==> src/rtl/hazard_detect_unit_if.sv <==
// Decode-to-hazard-resolver bus: ID-stage operand/destination fields in,
// stall/bubble and registered forwarding selects out.
interface hazard_detect_unit_if #(
    parameter int REG_W = 2,
    parameter int CNT_W = 16
);
    logic             id_valid;
    logic [1:0]       id_has_hazard;
    logic [REG_W-1:0] id_ra;
    logic [REG_W-1:0] id_rb;
    logic             id_wr_en;
    logic [REG_W-1:0] id_rd;
    logic             id_is_load;
    logic             flush;
    logic             mem_stall;
    logic             stall;
    logic             bubble;
    logic [1:0]       ex_fwd_a;
    logic [1:0]       ex_fwd_b;
    logic [CNT_W-1:0] stall_count;

    // No valid/ready handshake: id_valid qualifies the ID fields for one cycle,
    // and stall is a same-cycle hold request back to the fetch/decode stages.
    modport master (
        output id_valid, id_has_hazard, id_ra, id_rb, id_wr_en, id_rd,
               id_is_load, flush, mem_stall,
        input  stall, bubble, ex_fwd_a, ex_fwd_b, stall_count
    );

    modport slave (
        input  id_valid, id_has_hazard, id_ra, id_rb, id_wr_en, id_rd,
               id_is_load, flush, mem_stall,
        output stall, bubble, ex_fwd_a, ex_fwd_b, stall_count
    );
endinterface

==> src/rtl/hazard_detect_unit.sv <==
// Load-use stall detection and registered EX forwarding selects, driven by a
// two-entry (EX, MEM) destination tracker, plus a saturating stall counter.
module hazard_detect_unit #(
    parameter int REG_W = 2,
    parameter int CNT_W = 16
) (
    input logic                clk,
    input logic                rst_n,
    hazard_detect_unit_if.slave bus
);

    typedef struct packed {
        logic             valid;
        logic             wr_en;
        logic [REG_W-1:0] rd;
        logic             is_load;
    } entry_t;

    localparam logic [1:0] FWD_RF  = 2'b00;
    localparam logic [1:0] FWD_EX  = 2'b01;
    localparam logic [1:0] FWD_MEM = 2'b10;

    entry_t           r_ex;
    entry_t           r_mem;
    logic [1:0]       r_fwd_a;
    logic [1:0]       r_fwd_b;
    logic [CNT_W-1:0] r_cnt;

    logic   w_use_a;
    logic   w_use_b;
    logic   w_hit_ex_a;
    logic   w_hit_ex_b;
    logic   w_hit_mem_a;
    logic   w_hit_mem_b;
    logic   w_stall;
    logic   [1:0] w_fwd_a;
    logic   [1:0] w_fwd_b;
    entry_t w_id_entry;

    assign w_use_a = bus.id_valid & bus.id_has_hazard[1];
    assign w_use_b = bus.id_valid & bus.id_has_hazard[0];

    assign w_hit_ex_a  = w_use_a & r_ex.valid  & r_ex.wr_en  & (r_ex.rd  == bus.id_ra);
    assign w_hit_ex_b  = w_use_b & r_ex.valid  & r_ex.wr_en  & (r_ex.rd  == bus.id_rb);
    assign w_hit_mem_a = w_use_a & r_mem.valid & r_mem.wr_en & (r_mem.rd == bus.id_ra);
    assign w_hit_mem_b = w_use_b & r_mem.valid & r_mem.wr_en & (r_mem.rd == bus.id_rb);

    // A load in EX has no result yet, so a dependent ID instruction must wait a cycle.
    assign w_stall = (w_hit_ex_a | w_hit_ex_b) & r_ex.is_load & ~bus.flush;

    always_comb begin
        w_fwd_a = FWD_RF;
        w_fwd_b = FWD_RF;
        if (w_hit_ex_a) begin
            w_fwd_a = FWD_EX;
        end else if (w_hit_mem_a) begin
            w_fwd_a = FWD_MEM;
        end
        if (w_hit_ex_b) begin
            w_fwd_b = FWD_EX;
        end else if (w_hit_mem_b) begin
            w_fwd_b = FWD_MEM;
        end
    end

    assign w_id_entry = '{valid:   bus.id_valid,
                          wr_en:   bus.id_wr_en,
                          rd:      bus.id_rd,
                          is_load: bus.id_is_load};

    always_ff @(posedge clk or negedge rst_n) begin
        if (!rst_n) begin
            r_ex    <= '0;
            r_mem   <= '0;
            r_fwd_a <= FWD_RF;
            r_fwd_b <= FWD_RF;
            r_cnt   <= '0;
        end else if (bus.mem_stall) begin
            // Frozen pipeline, but a taken branch still kills the EX instruction.
            if (bus.flush) begin
                r_ex    <= '0;
                r_fwd_a <= FWD_RF;
                r_fwd_b <= FWD_RF;
            end
        end else if (bus.flush || w_stall) begin
            r_mem   <= r_ex;
            r_ex    <= '0;
            r_fwd_a <= FWD_RF;
            r_fwd_b <= FWD_RF;
            if (w_stall && (r_cnt != {CNT_W{1'b1}})) begin
                r_cnt <= r_cnt + CNT_W'(1);
            end
        end else begin
            r_mem   <= r_ex;
            r_ex    <= w_id_entry;
            r_fwd_a <= w_fwd_a;
            r_fwd_b <= w_fwd_b;
        end
    end

    assign bus.stall       = w_stall;
    assign bus.bubble      = w_stall;
    assign bus.ex_fwd_a    = r_fwd_a;
    assign bus.ex_fwd_b    = r_fwd_b;
    assign bus.stall_count = r_cnt;

endmodule

==> src/flat_wrapper.sv <==
// flat-port wrapper written by rule: the top's interface ports become plain ports
module hazard_detect_unit_flat 
#(
    parameter int REG_W = 2,
    parameter int CNT_W = 16
)
  (clk, rst_n, bus_id_valid, bus_id_has_hazard, bus_id_ra, bus_id_rb, bus_id_wr_en, bus_id_rd, bus_id_is_load, bus_flush, bus_mem_stall, bus_stall, bus_bubble, bus_ex_fwd_a, bus_ex_fwd_b, bus_stall_count);
  hazard_detect_unit_if #(.REG_W(REG_W), .CNT_W(CNT_W)) bus_i ();
  input logic clk;
  input logic rst_n;
  input wire logic [$bits(bus_i.id_valid)-1:0] bus_id_valid;
  input wire logic [$bits(bus_i.id_has_hazard)-1:0] bus_id_has_hazard;
  input wire logic [$bits(bus_i.id_ra)-1:0] bus_id_ra;
  input wire logic [$bits(bus_i.id_rb)-1:0] bus_id_rb;
  input wire logic [$bits(bus_i.id_wr_en)-1:0] bus_id_wr_en;
  input wire logic [$bits(bus_i.id_rd)-1:0] bus_id_rd;
  input wire logic [$bits(bus_i.id_is_load)-1:0] bus_id_is_load;
  input wire logic [$bits(bus_i.flush)-1:0] bus_flush;
  input wire logic [$bits(bus_i.mem_stall)-1:0] bus_mem_stall;
  output wire logic [$bits(bus_i.stall)-1:0] bus_stall;
  output wire logic [$bits(bus_i.bubble)-1:0] bus_bubble;
  output wire logic [$bits(bus_i.ex_fwd_a)-1:0] bus_ex_fwd_a;
  output wire logic [$bits(bus_i.ex_fwd_b)-1:0] bus_ex_fwd_b;
  output wire logic [$bits(bus_i.stall_count)-1:0] bus_stall_count;
  assign bus_i.id_valid = bus_id_valid;
  assign bus_i.id_has_hazard = bus_id_has_hazard;
  assign bus_i.id_ra = bus_id_ra;
  assign bus_i.id_rb = bus_id_rb;
  assign bus_i.id_wr_en = bus_id_wr_en;
  assign bus_i.id_rd = bus_id_rd;
  assign bus_i.id_is_load = bus_id_is_load;
  assign bus_i.flush = bus_flush;
  assign bus_i.mem_stall = bus_mem_stall;
  assign bus_stall = bus_i.stall;
  assign bus_bubble = bus_i.bubble;
  assign bus_ex_fwd_a = bus_i.ex_fwd_a;
  assign bus_ex_fwd_b = bus_i.ex_fwd_b;
  assign bus_stall_count = bus_i.stall_count;
  hazard_detect_unit #(.REG_W(REG_W), .CNT_W(CNT_W)) u_core (.clk(clk), .rst_n(rst_n), .bus(bus_i));
endmodule
==> config.mk <==
export PLATFORM = ihp-sg13g2
export DESIGN_NAME = hazard_detect_unit_flat
export DESIGN_NICKNAME = d
export VERILOG_FILES = /design/src/rtl/hazard_detect_unit_if.sv /design/src/rtl/hazard_detect_unit.sv /design/src/flat_wrapper.sv
export SDC_FILE = /design/constraint.sdc
export NUM_CORES = 1
export LEC_CHECK = 0
export BUFFER_PORTS_ARGS = -buffer_cell sg13g2_buf_2
export CORE_MARGIN = 20
export CORE_UTILIZATION = 46
export DETAILED_ROUTE_END_ITERATION = 7
export PLACE_DENSITY = 0.7
export SETUP_SLACK_MARGIN = 0.4
export SLEW_MARGIN = 20
export SYNTH_ARGS = -nofsm -noshare
export SYNTH_HDL_FRONTEND = slang
export SYNTH_SLANG_ARGS = --single-unit
==> constraint.sdc <==
create_clock -name clk -period 1.8 [get_ports clk]
set_input_delay 0.36 -clock clk [delete_from_list [all_inputs] [get_ports clk]]
set_output_delay 0.36 -clock clk [all_outputs]
set_load 0.05 [all_outputs]
==> key figures, run 1 <==
Global route
  – Grt ovf: 0
  – Initial antenna violation count: 0
  – Vias in the first global route: 1388
  – Largest net degree at the start of global routing: 9
  – All-Layer GR Usage: 5.864%
  – First-pass GRT wire length: 8834 um

CTS
  – Worst-path clk slew: 0.04 ns
  – Clock Path Buffers: 2
  – Num Clock Sinks: 29
  – CTS Buf Count: 9
  – Clock Latency Late Sink: 0.21 ns
  – CTS H-tree depth: 3
  – TritonCTS clock tree: built
  – Root Buffer: buf_4

Worst setup path
  – Crit path capture type: primary output
  – Startpoint types: input pin
  – Crit Path Max Fanout: 2
  – Worst R2R End: u_core.bus.stall_count[6]
  – R2r setup slk: 0.45 ns
  – Arrival @ worst endpoint: 1.06 ns
  – Data required, critical path: 1.44 ns
  – Type of the worst setup path: in -> out
  – Reg2Reg Depth: 8
  – Reg-to-Reg Start: u_core.r_ex[4]

Yosys
  – Post-Syn Area: 2734 sq um
  – Yosys reg bits: 29
  – Synth warn: 1
  – Synthesized instance count: 154
  – Seq/Total Area, Yosys: 51.96%
  – Post-synth cell types: 26
  – Syn nets: 169
  – Post-Syn Area per Cell: 17.76 sq um

Placement
  – Gp weighted congestion: 0.5070
  – Placed inst area: 3065 sq um
  – Worst setup slack after placement: 0.1973 ns
  – Port Buffer Count: 36
  – Detailed placement HPWL: 4035 um

Worst hold path
  – Hold path depth: 1
  – Hold Startpoint: u_core.bus.stall_count[10]
  – Hold Path End: u_core.bus.stall_count[10]
  – Worst Hold Class: reg -> reg

Timing
  – Slew headroom: 88.23%
  – Final setup violation count: 0
  – RSZ-0062 raised after global routing: true
  – Hold Fails Final Rpt: 0
  – Clock Skews: 0.006956 ns
  – Tcrit/Tclk final: 78.99%
  – Setup WS post-layout: 0.3782 ns
  – Setup TNS: 0 ns
  – Slew Viols, Final: 0
  – Slew @ Worst Pin: 0.2950 ns
  – Max-fanout violation count: 0
  – Post-layout minimum cycle time: 1.422 ns
  – Fmax: 703.4 MHz

Power and ir drop
  – Clock power frac: 26.7%
  – Pwr/cell area: 378.4 nW/um^2
  – P_sw: 0.2031 mW
  – Gate power share: 5.4%
  – Static Leak: 148.7 nW
  – Sw frac: 15.72%
  – P_int: 1.088 mW
  – Seq pwr share: 68.0%
  – VDD IR max: 7.577 mV

Finish
  – ANT cells: 0
  – Share of cells above drive strength 1: 26.15%
  – Nets: 232
  – Finished Cell Area: 3413 sq um
  – Syn-to-layout area delta: 24.82%
  – Finished Core Util: 61.88%

Die
  – Starting Density: 49.57%
  – Core outline area: 5516 sq um
  – IO Count: 37
  – Die width: 117.1 um
  – Taps Inserted: 0
  – Row Count: 19
  – Die ar.: 13710 sq um
  – Die Ht: 117.1 um

Route
  – Number of DRC markers in iteration 0: 99
  – Final ANT Viol Nets: 0
  – Routed vias/inst: 6.119
  – WL per Instance: 25.59 um
  – Via count: 1334
  – Routed WL: 5578 um
  – Drt first pass iters: 4
  – Residual DRC: 0

Run
  – Max-cap violations: 0

Status
  – Status: finished clean
power by group through the flow:
| stage | Combinational, mW | Sequential, mW | Clock (mW) |
|---|---|---|---|
| floorplan | 0.0304 | 0.884 | 0 |
| global placement | 0.0551 | 0.886 | 0 |
| detailed placement | 0.0576 | 0.886 | 0 |
| CTS | 0.0664 | 0.877 | 0.348 |
| global route | 0.0757 | 0.879 | 0.384 |
| finish | 0.0691 | 0.878 | 0.344 |
cell families after synthesis:
| family | share of synthesized area, % |
|---|---|
| buffers and inverters | 4.711 |
| AND/OR/NAND/NOR | 23.23 |
| AO/OA/AOI/OAI | 6.169 |
| flip-flops | 51.96 |
| multiplexers | 5.972 |
| XOR/XNOR | 7.963 |
layout make-up:
class / count / area [sq um]
fillers: 291 / 2103
repair buffers: 57 / 546.1
clock buffers: 9 / 130.6
multi-input cells: 107 / 1221
clock inverters: 3 / 16.33
inverters: 13 / 70.76
flip-flops and latches: 29 / 1428
cells in the final DEF (no fill, tap or decap), types with 3 or more instances in the layout:
cell / count
a21o_1: 3
and3_1: 3
and4_1: 5
buf_1: 19
buf_2: 33
buf_4: 10
buf_8: 4
dfrbpq_1: 25
dfrbpq_2: 4
inv_1: 16
mux2_1: 9
nand2_1: 16
nand2b_1: 4
nand3_1: 7
nand4_1: 3
nor2_1: 8
nor3_1: 7
nor4_2: 4
o21ai_1: 11
xnor2_1: 11
xor2_1: 4
worst max-delay path by stage:
stage | startpoint | cells past startpoint | endpoint
3_3_place_gp | bus_id_valid | 7 | u_core.bus.stall_count[3]
6_report | bus_id_has_hazard[1] | 6 | bus_stall
2_1_floorplan | bus_id_has_hazard[0] | 6 | bus_stall
3_5_place_dp | bus_id_valid | 7 | u_core.bus.stall_count[14]
4_1_cts | u_core.r_ex[3] | 5 | bus_stall
5_1_grt | u_core.r_ex[4] | 5 | bus_stall
synthesized netlist by cell type:
cell type | n | share of area [%]
dfrbpq_1 | 29 | 52
nand2_1 | 16 | 4.2
inv_1 | 13 | 2.6
o21ai_1 | 11 | 3.6
xnor2_1 | 11 | 5.8
mux2_1 | 9 | 6.0
nor2_1 | 9 | 2.4
nand3_1 | 7 | 2.3
nor3_1 | 7 | 2.3
and4_1 | 5 | 2.7
nor4_1 | 5 | 2.0
nand2b_1 | 4 | 1.3
xor2_1 | 4 | 2.1
a21o_1 | 3 | 1.4
and3_1 | 3 | 1.4
buf_4 | 3 | 1.6
nand4_1 | 3 | 1.2
a22oi_1 | 2 | 0.79
buf_1 | 2 | 0.53
nor2b_1 | 2 | 0.66
a21oi_1 | 1 | 0.33
and4_2 | 1 | 0.60
nand3b_1 | 1 | 0.46
nor4_2 | 1 | 0.80
or2_1 | 1 | 0.33
or4_1 | 1 | 0.53
per-stage QoR:
| stage | power (mW) | hold WS [ns] | instances |
|---|---|---|---|
| 2_1_floorplan | 0.9140 | 0.2794 | 154 |
| 3_3_place_gp | 0.9406 | 0.2739 | 193 |
| 3_5_place_dp | 0.9435 | 0.2802 | 193 |
| 4_1_cts | 1.292 | 0.2946 | 218 |
| 5_1_grt | 1.339 | 0.3043 | 218 |
| 6_report | 1.292 | 0.2881 | 218 |
state kept, by name, indices dropped and copies added, names as in the netlist:
register                cells
u_core.r_ex                 5
u_core.r_mem                4
u_core.bus.ex_fwd_a         2
u_core.bus.stall_count     16
u_core.bus.ex_fwd_b         2
critical path, cell delays in order:
cell and delay [ns]:
buf_2 0.06, and4_1 0.15, and3_1 0.14, o21ai_1 0.11, nor2_2 0.12, buf_8 0.12
per-layer routing:
metal | GRT usage (%) | vias up | wire length, um
Metal1 | - | 684 | -
Metal2 | 15.42 | 615 | 3046
Metal3 | 8.875 | 33 | 2394
Metal4 | 0 | 2 | 124
Metal5 | 0 | - | 12
timing repair:
item / in CTS / in global routing
setup buffers: 13 / 0
setup endpoints to repair: 9 / 8
hold buffers: 0 / 0
pin swaps: 7 / 2
gates resized for setup: 9 / 5
hold endpoints to repair: 0 / 0
Power figures use the tool's default switching activity.
==> inputs of run 2 (changes only) <==
--- a/config.mk
+++ b/config.mk
@@ -9,7 +9,7 @@
 export CORE_MARGIN = 20
 export CORE_UTILIZATION = 46
 export DETAILED_ROUTE_END_ITERATION = 7
-export PLACE_DENSITY = 0.7
+export PLACE_DENSITY = 0.73
 export SETUP_SLACK_MARGIN = 0.4
 export SLEW_MARGIN = 20
 export SYNTH_ARGS = -nofsm -noshare
==> constraint.sdc (replaced) <==
create_clock -name clk -period 1.2 [get_ports clk]
set_input_delay 0.24 -clock clk [delete_from_list [all_inputs] [get_ports clk]]
set_output_delay 0.24 -clock clk [all_outputs]
set_load 0.05 [all_outputs]
==> run 2 against run 1 <==
Net effect:
- the run now ends with setup timing unresolved
- register-to-register slack worse by 0.57 ns
- largest cell class unchanged
- die area unchanged
- via count up 16%
- non-clock buffer count up 33
- final cell count up 17%
- design area up 23%
- total power up 54%
- clock power up 64%
- sequential power up 50%
- wire length up 17%
- worst setup slack worse by 0.53 ns
- sequential cell count unchanged
==> key figures, run 2 (synthesis results as in run 1) <==
Worst setup path
  – Crit path capture type: primary output
  – Crit Path Max Fanout: 3
  – Crit-path leading delay family: simple AND/OR/NAND/NOR gates
  – Max incr delay on CP: 0.19 ns
  – CP bufs+invs: 2
  – CP max stage cell: dfrbpq_1
  – Startpoint types: flip-flop
  – Crit path cell chain: and4_1, and3_1, o21ai_1, buf_1, nor2_2, buf_8
  – Data required, critical path: 0.96 ns
  – Arrival @ worst endpoint: 1.11 ns
  – Type of the worst setup path: reg -> out

Power and ir drop
  – P_int: 1.669 mW
  – Static Leak: 121.7 nW
  – Seq pwr share: 66.1%
  – VDD IR max: 7.091 mV
  – Pwr/cell area: 473.6 nW/um^2
  – Clock power frac: 28.3%
  – P_sw: 0.3250 mW
  – Pwr Total: 1.995 mW
  – Gate power share: 5.6%
  – Sw frac: 16.30%

Route
  – Metal4 wire len: 325 um
  – WL Metal3: 2624 um
  – Highest routed layer: Metal4
  – WL per Instance: 25.62 um
  – Routed WL: 6508 um
  – Routed vias/inst: 6.071
  – Final ANT Viol Nets: 0
  – Drt first pass iters: 4
  – Via count: 1542
  – Metal2 wire length: 3558 um
  – Residual DRC: 0
  – Number of DRC markers in iteration 0: 81

CTS
  – Worst-path clk slew: 0.04 ns
  – CTS Hold Bufs: 0
  – CTS H-tree depth: 3
  – Num Clock Sinks: 29
  – Root Buffer: buf_4
  – CTS Buf Count: 9
  – Clock Path Buffers: 2
  – Clock Latency Late Sink: 0.22 ns
  – TritonCTS clock tree: built

Finish
  – Most frequent cells in the layout: buf_1, buf_8, dfrbpq_2
  – Nets: 265
  – Commonest non-fill, non-tap cell in the layout: buf_1
  – Syn-to-layout area delta: 54.01%
  – ANT cells: 0
  – Share of cells above drive strength 1: 38.98%
  – Finished Core Util: 76.35%
  – Largest register FFs: 16
  – Fill count: 223

Timing
  – Slew Viols, Final: 0
  – Clock Skews: 0.009362 ns
  – Slew @ Worst Pin: 0.2422 ns
  – Max-fanout violation count: 0
  – Final setup violation count: 15
  – Setup TNS: -1.046 ns
  – Slew headroom: 90.34%
  – RSZ-0062 raised after global routing: true
  – Setup WS post-layout: -0.1499 ns
  – Post-layout minimum cycle time: 1.350 ns
  – Hold Fails Final Rpt: 0
  – Fmax: 740.8 MHz
  – Worst hold margin: 0.1813 ns
  – Tcrit/Tclk final: 112.5%

Status
  – Status: finished with violations
  – Failing checks: setup timing

Global route
  – First-pass GRT wire length: 9878 um
  – Largest net degree at the start of global routing: 9
  – Initial antenna violation count: 0
  – Vias in the first global route: 1489
  – Grt ovf: 0
  – All-Layer GR Usage: 6.658%

Die
  – Starting Density: 49.57%
  – Core outline area: 5516 sq um
  – Row Count: 19
  – Die Ht: 117.1 um
  – Die width: 117.1 um
  – IO Count: 37
  – Die ar.: 13710 sq um
  – Taps Inserted: 0

Placement
  – Worst setup slack after placement: -0.1223 ns
  – Port Buffer Count: 36
  – Detailed placement HPWL: 4522 um
  – Gp weighted congestion: 0.5174

Worst hold path
  – Worst Hold Class: in -> reg

Run
  – Max-cap violations: 0
## run 2: through the flow
step	std cells	instance area [sq um]
2_1_floorplan	154	2774
3_3_place_gp	221	3302
3_5_place_dp	221	3302
4_1_cts	247	4091
5_1_grt	254	4211
6_report	254	4211
## run 2: power by group through the flow
stage / registers [mW] / clock network (mW) / logic (mW)
floorplan: 1.33 / 0 / 0.0456
global placement: 1.33 / 0 / 0.0985
detailed placement: 1.33 / 0 / 0.104
CTS: 1.32 / 0.570 / 0.111
global route: 1.32 / 0.621 / 0.123
finish: 1.32 / 0.564 / 0.112
## run 2: final timing paths
kind	from	to	slack (ns)	depth (start not counted)
min in group asynchronous	rst_n	u_core.bus.stall_count[6]	0.27	1
max in group asynchronous	rst_n	u_core.bus.stall_count[5]	0.61	2
worst max register to register	u_core.r_ex[4]	u_core.bus.stall_count[7]	-0.12	11
worst min register to register	u_core.bus.stall_count[10]	u_core.bus.stall_count[10]	0.30	1
worst min-delay path	bus_flush	u_core.bus.ex_fwd_a[0]	0.18	2
worst max-delay path	u_core.r_ex[4]	bus_bubble	-0.15	6
## run 2: worst register-to-register path: cells and delay by family (launching register included)
family	cells	stage delay, ns
xor gates and xnor gates	1	0.10
and+or+nand+nor	4	0.47
buffers and inverters	6	0.42
DFF	1	0.19
## run 2: repair_timing
action,CTS,global route
setup buffers,11,7
pin swaps,18,10
gates resized for setup,77,13
gates cloned,0,0
endpoints found under the setup margin,47,47
## run 2: layout make-up
| class | instances | area [sq um] | area share, % |
|---|---|---|---|
| flip-flops and latches | 29 | 1461 | 34.68 |
| multi-input cells | 107 | 1323 | 31.41 |
| repair buffers | 90 | 1188 | 28.22 |
| clock buffers | 12 | 152.4 | 3.619 |
| inverters | 13 | 70.76 | 1.680 |
| clock inverters | 3 | 16.33 | 0.3878 |
## run 2: per-layer routing
| layer | global-route usage, % | vias up |
|---|---|---|
| Metal1 | - | 760 |
| Metal2 | 18.07 | 720 |
| Metal3 | 9.651 | 62 |
| Metal4 | 0 | 0 |
| Metal5 | 0 | - |
==> inputs of run 3 (changes only) <==
==> constraint.sdc (replaced) <==
create_clock -name clk -period 1.1 [get_ports clk]
set_input_delay 0.22 -clock clk [delete_from_list [all_inputs] [get_ports clk]]
set_output_delay 0.22 -clock clk [all_outputs]
set_load 0.02 [all_outputs]
==> run 3 against run 2 <==
Net effect:
- the run still ends with setup timing unresolved
- sequential cell count stayed put
- hold slack got worse by 0.020 ns
- die area stayed put
- critical path type is now reg -> reg
- utilization up 9.9 points
- critical path depth is 3 higher
- design area is 13% higher
- combinational power rose by 21%
- final cell count rose by 9.4%
- wire length grew 37%
- highest routed layer unchanged
- sequential share of layout area down 3.9 points
- global-route usage up 1.3 points
==> key figures, run 3 (synthesis results as in run 1) <==
Run
  – Max-cap violations: 0

Route
  – Drt first pass iters: 4
  – Via count: 1769
  – WL per Instance: 32.17 um
  – Number of DRC markers in iteration 0: 167
  – Final ANT Viol Nets: 0
  – Routed WL: 8944 um
  – Residual DRC: 0
  – Routed vias/inst: 6.363

Worst setup path
  – Crit path depth: 9
  – Crit Path Max Fanout: 4
  – Startpoint types: flip-flop
  – Arrival @ worst endpoint: 1.61 ns
  – Max incr delay on CP: 0.24 ns
  – Critical Path Most Common Cell: buf_1
  – Type of the worst setup path: reg -> reg
  – CP max stage cell: mux2_1
  – Reg2Reg Depth: 9
  – Crit path capture type: flip-flop
  – CP bufs+invs: 4
  – Data required, critical path: 1.21 ns
  – Crit-path leading delay family: simple AND/OR/NAND/NOR gates
  – Crit path cell chain: and4_1, and3_1, o21ai_1, buf_1, buf_1, buf_2, buf_8, nor4_2, mux2_1

Global route
  – Grt ovf: 0
  – Vias in the first global route: 1671
  – Largest net degree at the start of global routing: 9
  – All-Layer GR Usage: 7.933%
  – Initial antenna violation count: 0
  – First-pass GRT wire length: 11700 um

Placement
  – Detailed placement HPWL: 4620 um
  – Placed insts: 230
  – Placed inst area: 3387 sq um
  – Gp weighted congestion: 0.4991
  – Port Buffer Count: 36

Finish
  – Largest register FFs: 16
  – Most frequent cells in the layout: buf_1, buf_8, dfrbpq_2
  – ANT cells: 0
  – Commonest non-fill, non-tap cell in the layout: buf_1
  – Fin cells: 278
  – Nets: 288
  – Share of cells above drive strength 1: 40.65%
  – Syn-to-layout area delta: 74.05%
  – Finished Cell Area: 4759 sq um

Power and ir drop
  – Pwr/cell area: 474.2 nW/um^2
  – VDD IR max: 4.359 mV
  – Pwr Total: 2.257 mW
  – Static Leak: 107.6 nW

CTS
  – CTS H-tree depth: 3
  – Clock Latency Late Sink: 0.24 ns
  – Worst-path clk slew: 0.04 ns
  – CTS Hold Bufs: 0
  – TritonCTS clock tree: built
  – Clock Path Buffers: 2
  – CTS Buf Count: 9
  – Num Clock Sinks: 29
  – Root Buffer: buf_4

Die
  – IO Count: 37
  – Taps Inserted: 0
  – Starting Density: 49.57%
  – Core outline area: 5516 sq um
  – Die ar.: 13710 sq um
  – Row Count: 19
  – Die width: 117.1 um
  – Die Ht: 117.1 um

Timing
  – Fmax: 666.6 MHz
  – Slew @ Worst Pin: 0.2646 ns
  – Worst hold margin: 0.1610 ns
  – Slew headroom: 89.45%
  – Post-layout minimum cycle time: 1.500 ns
  – Hold Fails Final Rpt: 0
  – Setup WS post-layout: -0.4002 ns
  – Tcrit/Tclk final: 136.4%
  – Slew Viols, Final: 0
  – Setup TNS: -6.705 ns
  – Clock Skews: 0.01160 ns
  – RSZ-0062 raised after global routing: true
  – Max-fanout violation count: 0
  – Final setup violation count: 26

Worst hold path
  – Worst Hold Class: in -> reg
  – Hold path depth: 2

Status
  – Status: finished with violations
  – Failing checks: setup timing
run 3: cell count changes in the layout (fill, tap and decap cells not counted):
| cell | change |
|---|---|
| buf_16 | +8 |
| nand2b_1 | +1 |
| and4_2 | -2 |
| buf_8 | +4 |
| nor2b_1 | +1 |
| nand2b_2 | -1 |
| dfrbpq_1 | -2 |
| buf_4 | +1 |
| buf_2 | +3 |
| and4_1 | +2 |
| nor2b_2 | -1 |
| dfrbpq_2 | +2 |
| buf_1 | +8 |
run 3: repair_timing:
item,CTS,global route
pin swaps,25,7
endpoints found under the setup margin,47,47
resized for setup,87,12
setup buffers,24,8
run 3: area by class of cell:
class / instances / area (sq um)
clock buffers: 13 / 159.7
clock inverters: 3 / 16.33
fillers: 160 / 756.6
inverters: 13 / 70.76
multi-input cells: 107 / 1310
flip-flops and latches: 29 / 1464
repair buffers: 113 / 1738
run 3: path summary, 6_finish.rpt:
path	start	endpoint	slack [ns]
worst min register to register	u_core.bus.stall_count[11]	u_core.bus.stall_count[11]	0.33
worst max-delay path	u_core.r_ex[3]	u_core.bus.stall_count[14]	-0.40
max in group asynchronous	rst_n	u_core.bus.stall_count[14]	0.53
worst max register to register	u_core.r_ex[3]	u_core.bus.stall_count[14]	-0.40
min in group asynchronous	rst_n	u_core.bus.stall_count[7]	0.23
worst min-delay path	bus_flush	u_core.bus.ex_fwd_b[0]	0.16
run 3: metrics by stage:
stage | setup WS [ns] | utilization, %
after floorplan | -0.1047 | -
after CTS | -0.2487 | 82.20
after global placement | -0.1684 | 61.41
after global routing | -0.4655 | 86.28
after detailed placement | -0.2013 | 61.41
final | -0.4002 | 86.28
run 3: worst register-to-register path: stages (launching register included):
cell	delay (ns)
dfrbpq_2	0.20
and4_1	0.18
and3_1	0.14
o21ai_1	0.11
buf_1	0.10
buf_1	0.07
buf_2	0.08
buf_8	0.08
nor4_2	0.18
mux2_1	0.24
run 3: metal layers:
metal	vias to the layer above	global-route usage [%]	wire, um
Metal1	801	-	-
Metal2	845	22.62	4869
Metal3	123	10.45	3201
Metal4	0	0.3098	873
Metal5	-	0	0
run 3: power breakdown:
| part | switching [mW] | internal, mW | total [mW] |
|---|---|---|---|
| Clock | 0.333 | 0.348 | 0.682 |
| Combinational | 0.0732 | 0.0623 | 0.136 |
| Sequential | 0.0143 | 1.43 | 1.44 |
